**src/rtl/shift_in_reader.sv**
```systemverilog
// Serial-in / parallel-out scanner for a 74HC165-style input chain.
// Optional feature: define SHIFTIN_DEBOUNCE_EN to require two identical scans before pdata updates.
module shift_in_reader #(
    parameter int WIDTH     = 16,
    parameter int DIVIDE    = 4,
    parameter int INTERVAL  = 16,
    parameter bit DIRECTION = 1'b1
) (
    input  logic             clk,
    input  logic             rst,
    input  logic             sin,
    output logic             sck,
    output logic             sld,
    output logic [WIDTH-1:0] pdata,
    output logic             valid,
    output logic             busy
);

    localparam int PW = (DIVIDE > 1) ? $clog2(DIVIDE) : 1;
    localparam int BW = $clog2(WIDTH);

    typedef enum logic [1:0] {IDLE, LOAD, SHIFT, DONE} state_t;

    state_t              state_q, state_d;
    logic [INTERVAL-1:0] cnt_q, cnt_d;
    logic [PW-1:0]       ph_q, ph_d;
    logic                high_q, high_d;
    logic [BW-1:0]       bit_q, bit_d;
    logic [WIDTH-1:0]    cap_q, cap_d;
    logic [WIDTH-1:0]    pdata_q, pdata_d;
    logic                sck_q, sck_d;
    logic                sld_q, sld_d;
    logic                valid_q, valid_d;
    logic                busy_q, busy_d;
`ifdef SHIFTIN_DEBOUNCE_EN
    logic [WIDTH-1:0]    raw_q, raw_d;
`endif

    logic ph_last;
    logic bit_last;

    assign ph_last  = (ph_q == PW'(DIVIDE - 1));
    assign bit_last = (bit_q == BW'(WIDTH - 1));

    always_comb begin
        state_d = state_q;
        cnt_d   = cnt_q;
        ph_d    = ph_q;
        high_d  = high_q;
        bit_d   = bit_q;
        cap_d   = cap_q;
        pdata_d = pdata_q;
`ifdef SHIFTIN_DEBOUNCE_EN
        raw_d   = raw_q;
`endif
        case (state_q)
            IDLE: begin
                if (&cnt_q) begin
                    state_d = LOAD;
                    cnt_d   = '0;
                    ph_d    = '0;
                end else begin
                    cnt_d = cnt_q + 1'b1;
                end
            end
            LOAD: begin
                if (ph_last) begin
                    state_d = SHIFT;
                    ph_d    = '0;
                    high_d  = 1'b0;
                    bit_d   = '0;
                end else begin
                    ph_d = ph_q + 1'b1;
                end
            end
            SHIFT: begin
                if (!ph_last) begin
                    ph_d = ph_q + 1'b1;
                end else begin
                    ph_d = '0;
                    if (!high_q) begin
                        // Sample just before the rising sck edge that advances the chain.
                        high_d = 1'b1;
                        if (DIRECTION)
                            cap_d = {cap_q[WIDTH-2:0], sin};
                        else
                            cap_d = {sin, cap_q[WIDTH-1:1]};
                    end else begin
                        high_d = 1'b0;
                        if (bit_last)
                            state_d = DONE;
                        else
                            bit_d = bit_q + 1'b1;
                    end
                end
            end
            DONE: begin
                state_d = IDLE;
`ifdef SHIFTIN_DEBOUNCE_EN
                if (cap_q == raw_q)
                    pdata_d = cap_q;
                raw_d = cap_q;
`else
                pdata_d = cap_q;
`endif
            end
            default: state_d = IDLE;
        endcase
    end

    // Outputs are decoded from the next state so they register in step with it.
    always_comb begin
        sck_d   = (state_d == SHIFT) && high_d;
        sld_d   = (state_d != LOAD);
        valid_d = (state_d == DONE);
        busy_d  = (state_d != IDLE);
    end

    always_ff @(posedge clk) begin
        if (rst) begin
            state_q <= IDLE;
            cnt_q   <= '0;
            ph_q    <= '0;
            high_q  <= 1'b0;
            bit_q   <= '0;
            cap_q   <= '0;
            pdata_q <= '0;
            sck_q   <= 1'b0;
            sld_q   <= 1'b1;
            valid_q <= 1'b0;
            busy_q  <= 1'b0;
`ifdef SHIFTIN_DEBOUNCE_EN
            raw_q   <= '0;
`endif
        end else begin
            state_q <= state_d;
            cnt_q   <= cnt_d;
            ph_q    <= ph_d;
            high_q  <= high_d;
            bit_q   <= bit_d;
            cap_q   <= cap_d;
            pdata_q <= pdata_d;
            sck_q   <= sck_d;
            sld_q   <= sld_d;
            valid_q <= valid_d;
            busy_q  <= busy_d;
`ifdef SHIFTIN_DEBOUNCE_EN
            raw_q   <= raw_d;
`endif
        end
    end

    assign sck   = sck_q;
    assign sld   = sld_q;
    assign pdata = pdata_q;
    assign valid = valid_q;
    assign busy  = busy_q;

endmodule

```
**config.mk**
```make
export PLATFORM = ihp-sg13g2
export DESIGN_NAME = shift_in_reader
export DESIGN_NICKNAME = d
export VERILOG_FILES = /design/src/rtl/shift_in_reader.sv
export SDC_FILE = /design/constraint.sdc
export NUM_CORES = 1
export LEC_CHECK = 0
export ABC_AREA = 1
export BUFFER_PORTS_ARGS = -buffer_cell sg13g2_buf_2
export CORE_MARGIN = 20
export CORE_UTILIZATION = 40
export CTS_CLUSTER_SIZE = 4
export DETAILED_ROUTE_END_ITERATION = 10
export GPL_TIMING_DRIVEN = 0
export PLACE_DENSITY = 0.68
export SYNTH_ARGS = -nofsm -noshare
export SYNTH_HDL_FRONTEND = slang
export SYNTH_SLANG_ARGS = --single-unit
```
**constraint.sdc**
```tcl
create_clock -name clk -period 5 [get_ports clk]
set_clock_uncertainty 0.15 [all_clocks]
set_input_delay 0.75 -clock clk [delete_from_list [all_inputs] [get_ports clk]]
set_output_delay 0.75 -clock clk [all_outputs]
set_load 0.005 [all_outputs]
```
## Word level (Yosys, flattened, before mapping)

Cells that the tools add are included.

| word-level totals | value |
|---|---|
| bits in read-only memories | 0 |
| bits in latches | 0 |
| memory bits (writable) | 0 |
| word-level logic and storage cells | 57 |
| output and inout port bits | 20 |
| flip-flop bits (word level) | 61 |
| input port bits | 3 |
| memories kept | 0 |

| operators by class | value |
|---|---|
| add/sub/neg operators | 3 |
| divide/modulo/power cells | 0 |
| bitwise logic cells | 1 |
| $mul | 0 |
| reduce and logical (&&, ||, !) cells | 10 |
| mux-type cells | 19 |
| eq/ne operators | 13 |
| shifts and indexed selects | 0 |
| $lt $le $gt $ge | 0 |

Operator list:

| operator | number |
|---|---|
| 16-bit by 1-bit adder with 16-bit output, second input constant | 1 |
| 16-bit two-way mux | 1 |
| 4-bit two-way mux | 4 |
| 16-bit AND reduction | 1 |
| 2-bit two-way mux | 7 |
| 2-bit == test, second input constant | 5 |
| 2-bit inequality test, second input constant | 5 |
| 2-bit one-hot mux with 4 select lines | 1 |
| 4-bit one-hot mux with 2 select lines | 1 |
| 2-bit nonzero test | 3 |
| 5-bit AND reduction | 1 |
| 4-bit by 1-bit adder with 4-bit output, second input constant | 1 |
| 4-bit == test, second input constant | 1 |
| 2-bit one-hot mux with 2 select lines | 1 |
| 1-bit two-way mux | 3 |
| 3-bit AND reduction | 1 |
| 2-bit by 1-bit adder with 2-bit output, second input constant | 1 |
| 2-bit by 1-bit == test with 1-bit output, second input constant | 1 |
| 2-bit zero test | 1 |
| 2-bit by 1-bit inequality test with 1-bit output, second input constant | 1 |
| 1-bit one-hot mux with 2 select lines | 1 |
| 2-bit AND reduction | 1 |
| 2-bit OR reduction | 1 |
| 1-bit logical AND | 1 |
| 1-bit NOT | 1 |

## Logic depth before layout (Yosys ltp)

Gate-level depths: netlist (run 1).

| depth | value |
|---|---|
| depth after elaboration | 7 |
| mapped depth | 10 |
| depth with buffers taken out | 10 |

## Worst setup path after synthesis (run 1)

OpenSTA, ideal clock, no wires.

| timing | value |
|---|---|
| path type | register to register |
| start | register cnt_q[0] |
| end | register ph_q[0] |
| library setup time | 118 ps |
| buffers on the path | 0 |
| path slack | 3430 ps |
| stages on the path, launching flop included | 11 |
| data required time | 4732 ps |
| arrival time | 1302 ps |
| clock period less this slack | 1570 ps |
| cells stage by stage | dfrbpq_1 > nand2_2 > nor3_2 > nand4_1 > nor3_2 > nand4_1 > nor3_2 > nand3_1 > nand3_1 > nand2_1 > nor2b_1 |

| on the way | value |
|---|---|
| cells in the longest elaborated chain, start to end | 3 |

Ends and longest elaborated chain:

| what | line | text |
|---|---|---|
| from (decl) | 25 | `logic [INTERVAL-1:0] cnt_q, cnt_d;` |
| from (signal assigned) | 137 | `cnt_q <= cnt_d;` |
| 16-bit AND reduction | 58 | `if (&cnt_q) begin` |
| 2-bit inequality test (no source line) | n/a |  |
| 2-bit AND reduction (no source line) | n/a |  |
| to (signal assigned) | 138 | `ph_q <= ph_d;` |
| to (decl) | 26 | `logic [PW-1:0] ph_q, ph_d;` |

Every way passes these cells.
A chain may end at the register's enable or synchronous reset.

## Worst setup path after layout (run 1)

Same ends and word-level chain as after synthesis.

==> results of run 1 <==
-- synth_stat cells --
library cell | count | area, sq um
inv_1 | 43 | 234
tiehi | 1 | 7.26
a21oi_1 | 38 | 345
and2_1 | 2 | 18.1
nor2_2 | 1 | 10.9
nand2_1 | 19 | 138
a22oi_1 | 1 | 10.8
nand4_1 | 4 | 43.5
nor3_2 | 3 | 49.0
nor3_1 | 22 | 200
nor2b_1 | 7 | 63.5
o21ai_1 | 35 | 318
nand2_2 | 1 | 10.9
nor2_1 | 28 | 203
buf_1 | 12 | 87.1
dfrbpq_1 | 61 | 2990
and3_1 | 2 | 25.4
nand3_1 | 7 | 63.5
-- sequential cells by signal (all words and copies together), names as in the netlist --
register and flops:
cap_q 16, cnt_q 16, pdata 16, bit_q 4
ph_q 2, state_q 2, busy 1, high_q 1
sck 1, sld 1, valid 1
-- power groups by stage --
| stage | logic (mW) | clock network, mW | registers (mW) |
|---|---|---|---|
| 6_report | 0.0164 | 0.381 | 0.662 |
| 5_1_grt | 0.0189 | 0.409 | 0.661 |
| 4_1_cts | 0.0156 | 0.387 | 0.661 |
| 3_5_place_dp | 0.0155 | 0 | 0.668 |
| 3_3_place_gp | 0.0142 | 0 | 0.668 |
| 2_1_floorplan | 0.0111 | 0 | 0.668 |
-- routing by layer --
metal | GRT usage, % | vias up
Metal1 | - | 1167
Metal2 | 13.6 | 934
Metal3 | 7.98 | 36
Metal4 | 0.209 | 0
Metal5 | 0 | -
-- cell families (layout without fill, tap and decap cells) --
kind of cell / after synthesis / in the layout
DFF: 61 / 61
AOI/OAI and AO/OA: 74 / 74
other: 1 / 61
buffers and inverters: 55 / 109
and+or+nand+nor: 96 / 96
-- tightest hold or removal path: stages, from the launching register on --
cell and delay (ps):
dfrbpq_1 180, a21oi_1 50, nor3_1 30
-- worst paths after layout --
check,start,slack [ps],depth (start not counted),to
hold / removal,bit_q[3],140,2,bit_q[3]
setup / recovery,cnt_q[0],3130,10,ph_q[0]
setup reg to reg,cnt_q[0],3130,10,ph_q[0]
hold reg to reg,bit_q[3],140,2,bit_q[3]
-- through the flow --
stage | hold WS (ps) | total power [mW] | instance area [sq um]
CTS | 140 | 1.06 | 5950
global placement | 131 | 0.682 | 5450
floorplan | 115 | 0.679 | 5250
global route | 162 | 1.09 | 5950
detailed placement | 130 | 0.684 | 5540
finish | 137 | 1.06 | 5950
-- cell usage in the layout, fill, tap and decap left out --
cell and instances:
nor2_1 28, nor2_2 1, and3_1 2, and2_1 2
inv_1 46, nand4_1 4, a22oi_1 1, nand2_1 19
tiehi 61, nand3_1 7, a21oi_1 38, nor2b_1 7
o21ai_1 35, nand2_2 1, dfrbpq_1 61, buf_8 16
nor3_2 3, buf_1 24, nor3_1 22, buf_4 1
buf_2 22
-- area by class of cell --
class,instances,area [sq um],share of cell area [%]
clock buffers,17,392,6.59
repair buffers,34,287,4.82
clock inverters,3,16.3,0.275
plain buffers,12,87.1,1.46
tie cells,61,443,7.45
flip-flops and latches,61,2990,50.3
multi-input cells,170,1500,25.2
inverters,43,234,3.94
==> flow_summary.yaml, run 1 <==
logic_synthesis:
  synthSimpleGateAreaFrac_pct: 17.1
  synth_warnings: 1
  ys_seq_area_share_pct: 62.1
  syn_area_sq_um: 4820
  synthMuxAreaShare_pct: 0
  synth_comb_area_leader: "simple AND/OR/NAND/NOR gates"
  postSynthAreaPerCell_sq_um: 16.8
  synth_compound_area_share_pct: 14.0
  synth_cell_types: 18
  synth-xor-area-share_pct: 0
  synth_seq_cells: 61
  synthCells: 287
placed_design:
  port_buffers: 22
  place_inst: 381
  post-place-ws_ps: 3010
  gp_congestion: 0.489
  hpwl_um: 6050
die:
  die_w_um: 150
  ios: 23
  start_util_pct: 41.6
  die_h_um: 150
  taps: 0
  row_count: 28
  die-area_sq_um: 22400
  core_sq_um: 11600
critical_path:
  cp_common_cell: "nor3_2"
  slowest_delay_ps: 230
  cp.required_ps: 5070
  crit_family: "simple AND/OR/NAND/NOR gates"
  critPathKind: "reg2reg"
  path_buf_inv: 0
  slowest_stage: "nand4_1"
  arrival_ps: 1940
  endpoint_kind: "register"
  path_max_fanout: 5
  cp-start-kind: "register"
  path_cells: "nand2_2 > nor3_2 > nand4_1 > nor3_2 > nand4_1 > nor3_2 > nand3_1 > nand3_1 > nand2_1 > nor2b_1"
clock_network:
  clk_pin_slew_ps: 30
  cts_root_buf: "buf_4"
  cts_tree: "done"
  cts_buffer_depth: 2
  htreeDepth: 4
  cts_hold_buf: 0
  worstSkewPairLatency_ps: 340
  cts_buffers: 17
  clkSinkCount: 61
  cts_resized: 0
  postCtsSetupBuffers: 0
finish:
  diodes: 0
  syn2layout_area_growth_pct: 23.5
  drive_gt1_share_pct: 11.0
  fin_cells: 401
  fillers: 672
  nets: 403
  final_util_pct: 51.3
global_routing:
  grt_overflow: 0
  track_usage_pct: 5.27
  grt_pass1_vias: 2144
  grt_max_degree: 17
  grt_pass1_wl_um: 12700
  antenna_found_initial: 0
run_status:
  status: "complete, but fails checks"
  violations: "max-fanout violations"
pwr:
  p_switching_mw: 0.152
  pwr-share-comb_pct: 1.6
  clkPwrFrac_pct: 36.0
  peakVddDrop_mv: 1.85
  switching_share_pct: 14.3
  power_density_nw_per_um2: 178
  seqPwrFrac_pct: 62.5
  power.internal_mw: 0.907
  p_leak_nw: 377
sta:
  fin_ws_ps: 3130
  setup_tns_ps: 0
  drv_fanout: 1
  drv_slew: 0
  hold_violations: 0
  fin_crit_sh_pct: 37.4
  fin_crit_ps: 1870
  fmax_mhz: 535
  max-slew-margin-rel_pct: 91.0
  setup_violations: 0
  grt_setup_unrepaired: "false"
  tightest_slew_ps: 227
worst_hold_path:
  worstHoldPathType: "reg2reg"
routing:
  drc: 0
  avgRoutedWirePerCell_um: 19.9
  top_layer: "Metal4"
  route.metal4.wl_um: 197
  firstDrtPassIters: 4
  viasPerCell: 5.33
  metal3_length_um: 3340
  ant_nets: 0
  first_iter_violations: 97
  wl_um: 7970
  wl_metal2_um: 4440
  num_vias: 2137
job:
  drv_cap: 0
No activity file was read; power rests on OpenSTA's default activity.
==> inputs of run 2 (changes only) <==
PLACE_DENSITY = 0.7   (was 0.68)
clock period = 1.56 ns   (was 5 ns; I/O delays follow)
==> flow_summary.yaml, run 2 (synthesis gave the netlist of run 1 again) <==
sta:
  fin_crit_sh_pct: 107
  hold_violations: 0
  drv_slew: 0
  fin_crit_ps: 1670
  drv_fanout: 1
  max-slew-margin-rel_pct: 91.4
  fin_ws_ps: -111
  setup_tns_ps: -501
  grt_setup_unrepaired: "true"
  fmax_mhz: 598
  tightest_slew_ps: 215
  setup_violations: 8
die:
  core_sq_um: 11600
  die_w_um: 150
  ios: 23
  row_count: 28
  start_util_pct: 41.6
  die-area_sq_um: 22400
  taps: 0
  die_h_um: 150
pwr:
  pwr-share-comb_pct: 1.7
  power.internal_mw: 2.91
  p_switching_mw: 0.471
  peakVddDrop_mv: 7.15
  switching_share_pct: 13.9
  p_leak_nw: 364
  seqPwrFrac_pct: 62.7
  power_density_nw_per_um2: 544
  clkPwrFrac_pct: 35.5
  finalPower_mw: 3.38
worst_hold_path:
  worstHoldPathType: "reg2reg"
  hp-start: "bit_q[0]"
critical_path:
  cp-start-kind: "register"
  path_max_fanout: 5
  cp.required_ps: 1630
  critPathKind: "reg2reg"
  timing.rr.start: "cnt_q[0]"
  arrival_ps: 1740
  worstSetupStartpoint: "cnt_q[0]"
  endpoint_kind: "register"
clock_network:
  cts_tree: "done"
  clk_pin_slew_ps: 30
  cts_buffer_depth: 2
  cts_root_buf: "buf_4"
  worstSkewPairLatency_ps: 330
  cts_buffers: 17
  clkSinkCount: 61
  htreeDepth: 4
routing:
  wl_um: 8360
  num_vias: 2169
  ant_nets: 0
  avgRoutedWirePerCell_um: 19.8
  viasPerCell: 5.14
  drc: 0
  first_iter_violations: 138
  firstDrtPassIters: 4
global_routing:
  track_usage_pct: 5.43
  grt_pass1_vias: 2285
  grt_overflow: 0
  grt_pass1_wl_um: 13300
  grt_max_degree: 17
  antenna_found_initial: 0
run_status:
  violations: "max-fanout violations, negative setup slack"
  status: "complete, but fails checks"
finish:
  final_util_pct: 53.6
  nets: 424
  final_cell_mix: "tiehi (61), dfrbpq_1 (59), inv_1 (43)"
  diodes: 0
  drive_gt1_share_pct: 16.4
  layout_commonest_cell: "tiehi"
  fillers: 652
  fin_cells: 422
  syn2layout_area_growth_pct: 29.0
job:
  drv_cap: 0
placed_design:
  gp_congestion: 0.490
  hpwl_um: 6080
  port_buffers: 22
  place_inst: 381
-- run 2: critical path: stages, from the launching register on --
cell,delay [ps]
dfrbpq_2,190
nand2_2,70
nor3_2,120
nand4_1,120
buf_2,120
nor3_2,80
nand4_1,180
nor3_2,120
nand3_1,110
buf_4,110
nand3_1,60
nand2_1,60
nor2b_1,70
-- run 2: final cells by class --
cell class                      count  area [sq um]  area share (%)
Buffer                             12          87.1            1.40
Clock buffer                       17           392            6.31
Clock inverter                      3          16.3           0.263
Inverter                           43           240            3.86
Multi-Input combinational cell    170          1570            25.3
Sequential cell                    61          2990            48.2
Tie cell                           61           443            7.13
Timing Repair Buffer               55           474            7.62
-- run 2: path summary, 6_finish.rpt --
check                  end  slack (ps)  cells past startpoint
hold / removal    bit_q[0]         150                      2
setup reg to reg   ph_q[0]        -110                     12
setup / recovery   ph_q[0]        -110                     12
hold reg to reg   bit_q[0]         150                      2
-- run 2: metrics by stage --
| step | hold slack, ps | cell area [sq um] | worst slack (ps) |
|---|---|---|---|
| after CTS | 137 | 6150 | -63.8 |
| after floorplan | 115 | 5250 | -9.64 |
| after detailed placement | 129 | 5540 | -319 |
| final | 146 | 6210 | -111 |
| after global routing | 165 | 6210 | -247 |
| after global placement | 129 | 5450 | -250 |
-- run 2: power by group through the flow --
stage | clock, mW | sequential [mW] | combinational [mW]
floorplan | 0 | 2.14 | 0.0355
global placement | 0 | 2.14 | 0.0451
detailed placement | 0 | 2.14 | 0.0495
CTS | 1.23 | 2.12 | 0.0547
global route | 1.29 | 2.12 | 0.0671
finish | 1.20 | 2.12 | 0.0581
-- run 2: per-layer routing --
layer / track usage [%] / routed length (um) / up-vias
Metal1: - / - / 1206
Metal2: 13.8 / 4760 / 938
Metal3: 8.51 / 3450 / 25
Metal4: 0 / 156 / 0
Metal5: 0 / 0 / -
-- run 2: repair_timing --
item                                    CTS  global route
endpoints found under the hold margin     4             0
endpoints found under the setup margin    9            25
setup buffers                            19             7
pin swaps                                 6            12
gates resized for setup                   8            15
hold buffers                              2             0
==> inputs of run 3 (changes only) <==
CORE_MARGIN = 24   (was 20)
CORE_UTILIZATION = 52   (was 40)
PLACE_DENSITY = 0.86   (was 0.7)
==> flow_summary.yaml, run 3 (synthesis gave the netlist of run 1 again) <==
sta:
  drv_fanout: 1
  fin_crit_sh_pct: 108
  fin_ws_ps: -130
  fin_crit_ps: 1690
  fmax_mhz: 592
  grt_setup_unrepaired: "true"
  hold_violations: 0
  max-slew-margin-rel_pct: 91.2
  tightest_slew_ps: 222
  setup_violations: 6
  drv_slew: 0
run_status:
  violations: "max-fanout violations, negative setup slack"
  status: "complete, but fails checks"
die:
  core_sq_um: 8710
  ios: 23
  start_util_pct: 55.3
  row_count: 24
  die_h_um: 144
  die-area_sq_um: 20800
  die_w_um: 144
  taps: 0
finish:
  drive_gt1_share_pct: 15.3
  nets: 420
  final_util_pct: 70.7
  final_cell_mix: "tiehi (61), dfrbpq_1 (58), inv_1 (46)"
  syn2layout_area_growth_pct: 27.9
  diodes: 0
  layout_commonest_cell: "tiehi"
  finalInstanceArea_sq_um: 6160
routing:
  drc: 0
  ant_nets: 0
  viasPerCell: 5.32
  avgRoutedWirePerCell_um: 19.7
  num_vias: 2224
  firstDrtPassIters: 4
  wl_um: 8230
  first_iter_violations: 126
critical_path:
  critPathKind: "reg2reg"
  endpoint_kind: "register"
  path_max_fanout: 4
  cp.required_ps: 1610
  arrival_ps: 1740
  cp-start-kind: "register"
pwr:
  peakVddDrop_mv: 3.79
  finalPower_mw: 3.38
  power_density_nw_per_um2: 549
  p_leak_nw: 196
clock_network:
  cts_buffers: 17
  cts_root_buf: "buf_4"
  clk_pin_slew_ps: 30
  cts_tree: "done"
  cts_buffer_depth: 2
  htreeDepth: 4
  worstSkewPairLatency_ps: 330
  clkSinkCount: 61
global_routing:
  grt_max_degree: 17
  grt_overflow: 0
  grt_pass1_wl_um: 13300
  track_usage_pct: 5.56
  antenna_found_initial: 0
  grt_pass1_vias: 2229
worst_hold_path:
  worstHoldPathType: "reg2reg"
placed_design:
  hpwl_um: 5890
  placed_cell_area_sq_um: 5540
  gp_congestion: 0.472
  port_buffers: 22
job:
  drv_cap: 0
[run 3: report_power, final]
part | internal [mW] | switching, mW
Sequential | 2.12 | 0.00215
Combinational | 0.0155 | 0.0448
Clock | 0.776 | 0.421
Total | 2.91 | 0.468
[run 3: what timing repair did]
item                       in CTS  in global routing
pin swaps                       6                  6
hold buffers                    2                  0
hold endpoints to repair        4                  0
setup endpoints to repair      10                 25
setup buffers                  27                  6
gates resized for setup         3                 16
[run 3: critical path, stage by stage (launching register included)]
cell and delay [ps]:
dfrbpq_2 190, nand2_2 70, nor3_2 90, nand4_1 110, buf_2 120, nor3_2 80
nand4_1 170, nor3_2 120, nand3_1 170, buf_2 130, nand4_1 40, nand2_1 70
nor2b_1 60
[run 3: routing by layer]
layer	share of wire, %	up-vias	global-route usage [%]	wire length [um]
Metal2	55	972	15.1	4550
Metal3	40	52	7.82	3290
Metal4	4.8	0	0.129	392
Metal1	-	1200	-	-
Metal5	0	-	0	0
[run 3: final cells by class]
| class | instances | area, sq um |
|---|---|---|
| Sequential cell | 61 | 2990 |
| Fill cell | 390 | 2550 |
| Multi-Input combinational cell | 170 | 1560 |
| Tie cell | 61 | 443 |
| Timing Repair Buffer | 51 | 437 |
| Clock buffer | 17 | 392 |
| Inverter | 43 | 234 |
| Buffer | 12 | 87.1 |
| Clock inverter | 3 | 16.3 |
[run 3: final timing paths]
| check | startpoint | to | slack, ps | depth (start not counted) |
|---|---|---|---|---|
| worst max-delay path | cnt_q[0] | ph_q[0] | -130 | 12 |
| worst min register to register | bit_q[3] | bit_q[3] | 150 | 2 |
| worst min-delay path | bit_q[3] | bit_q[3] | 150 | 2 |
| worst max register to register | cnt_q[0] | ph_q[0] | -130 | 12 |
[run 3: metrics by stage]
| stage | worst slack (ps) | instances | setup TNS (ps) | hold WS (ps) |
|---|---|---|---|---|
| 2_1_floorplan | -9.64 | 347 | -19.3 | 115 |
| 3_3_place_gp | -257 | 369 | -1160 | 130 |
| 3_5_place_dp | -323 | 381 | -1580 | 141 |
| 4_1_cts | -122 | 413 | -492 | 149 |
| 5_1_grt | -255 | 418 | -1390 | 162 |
| 6_report | -130 | 418 | -464 | 146 |
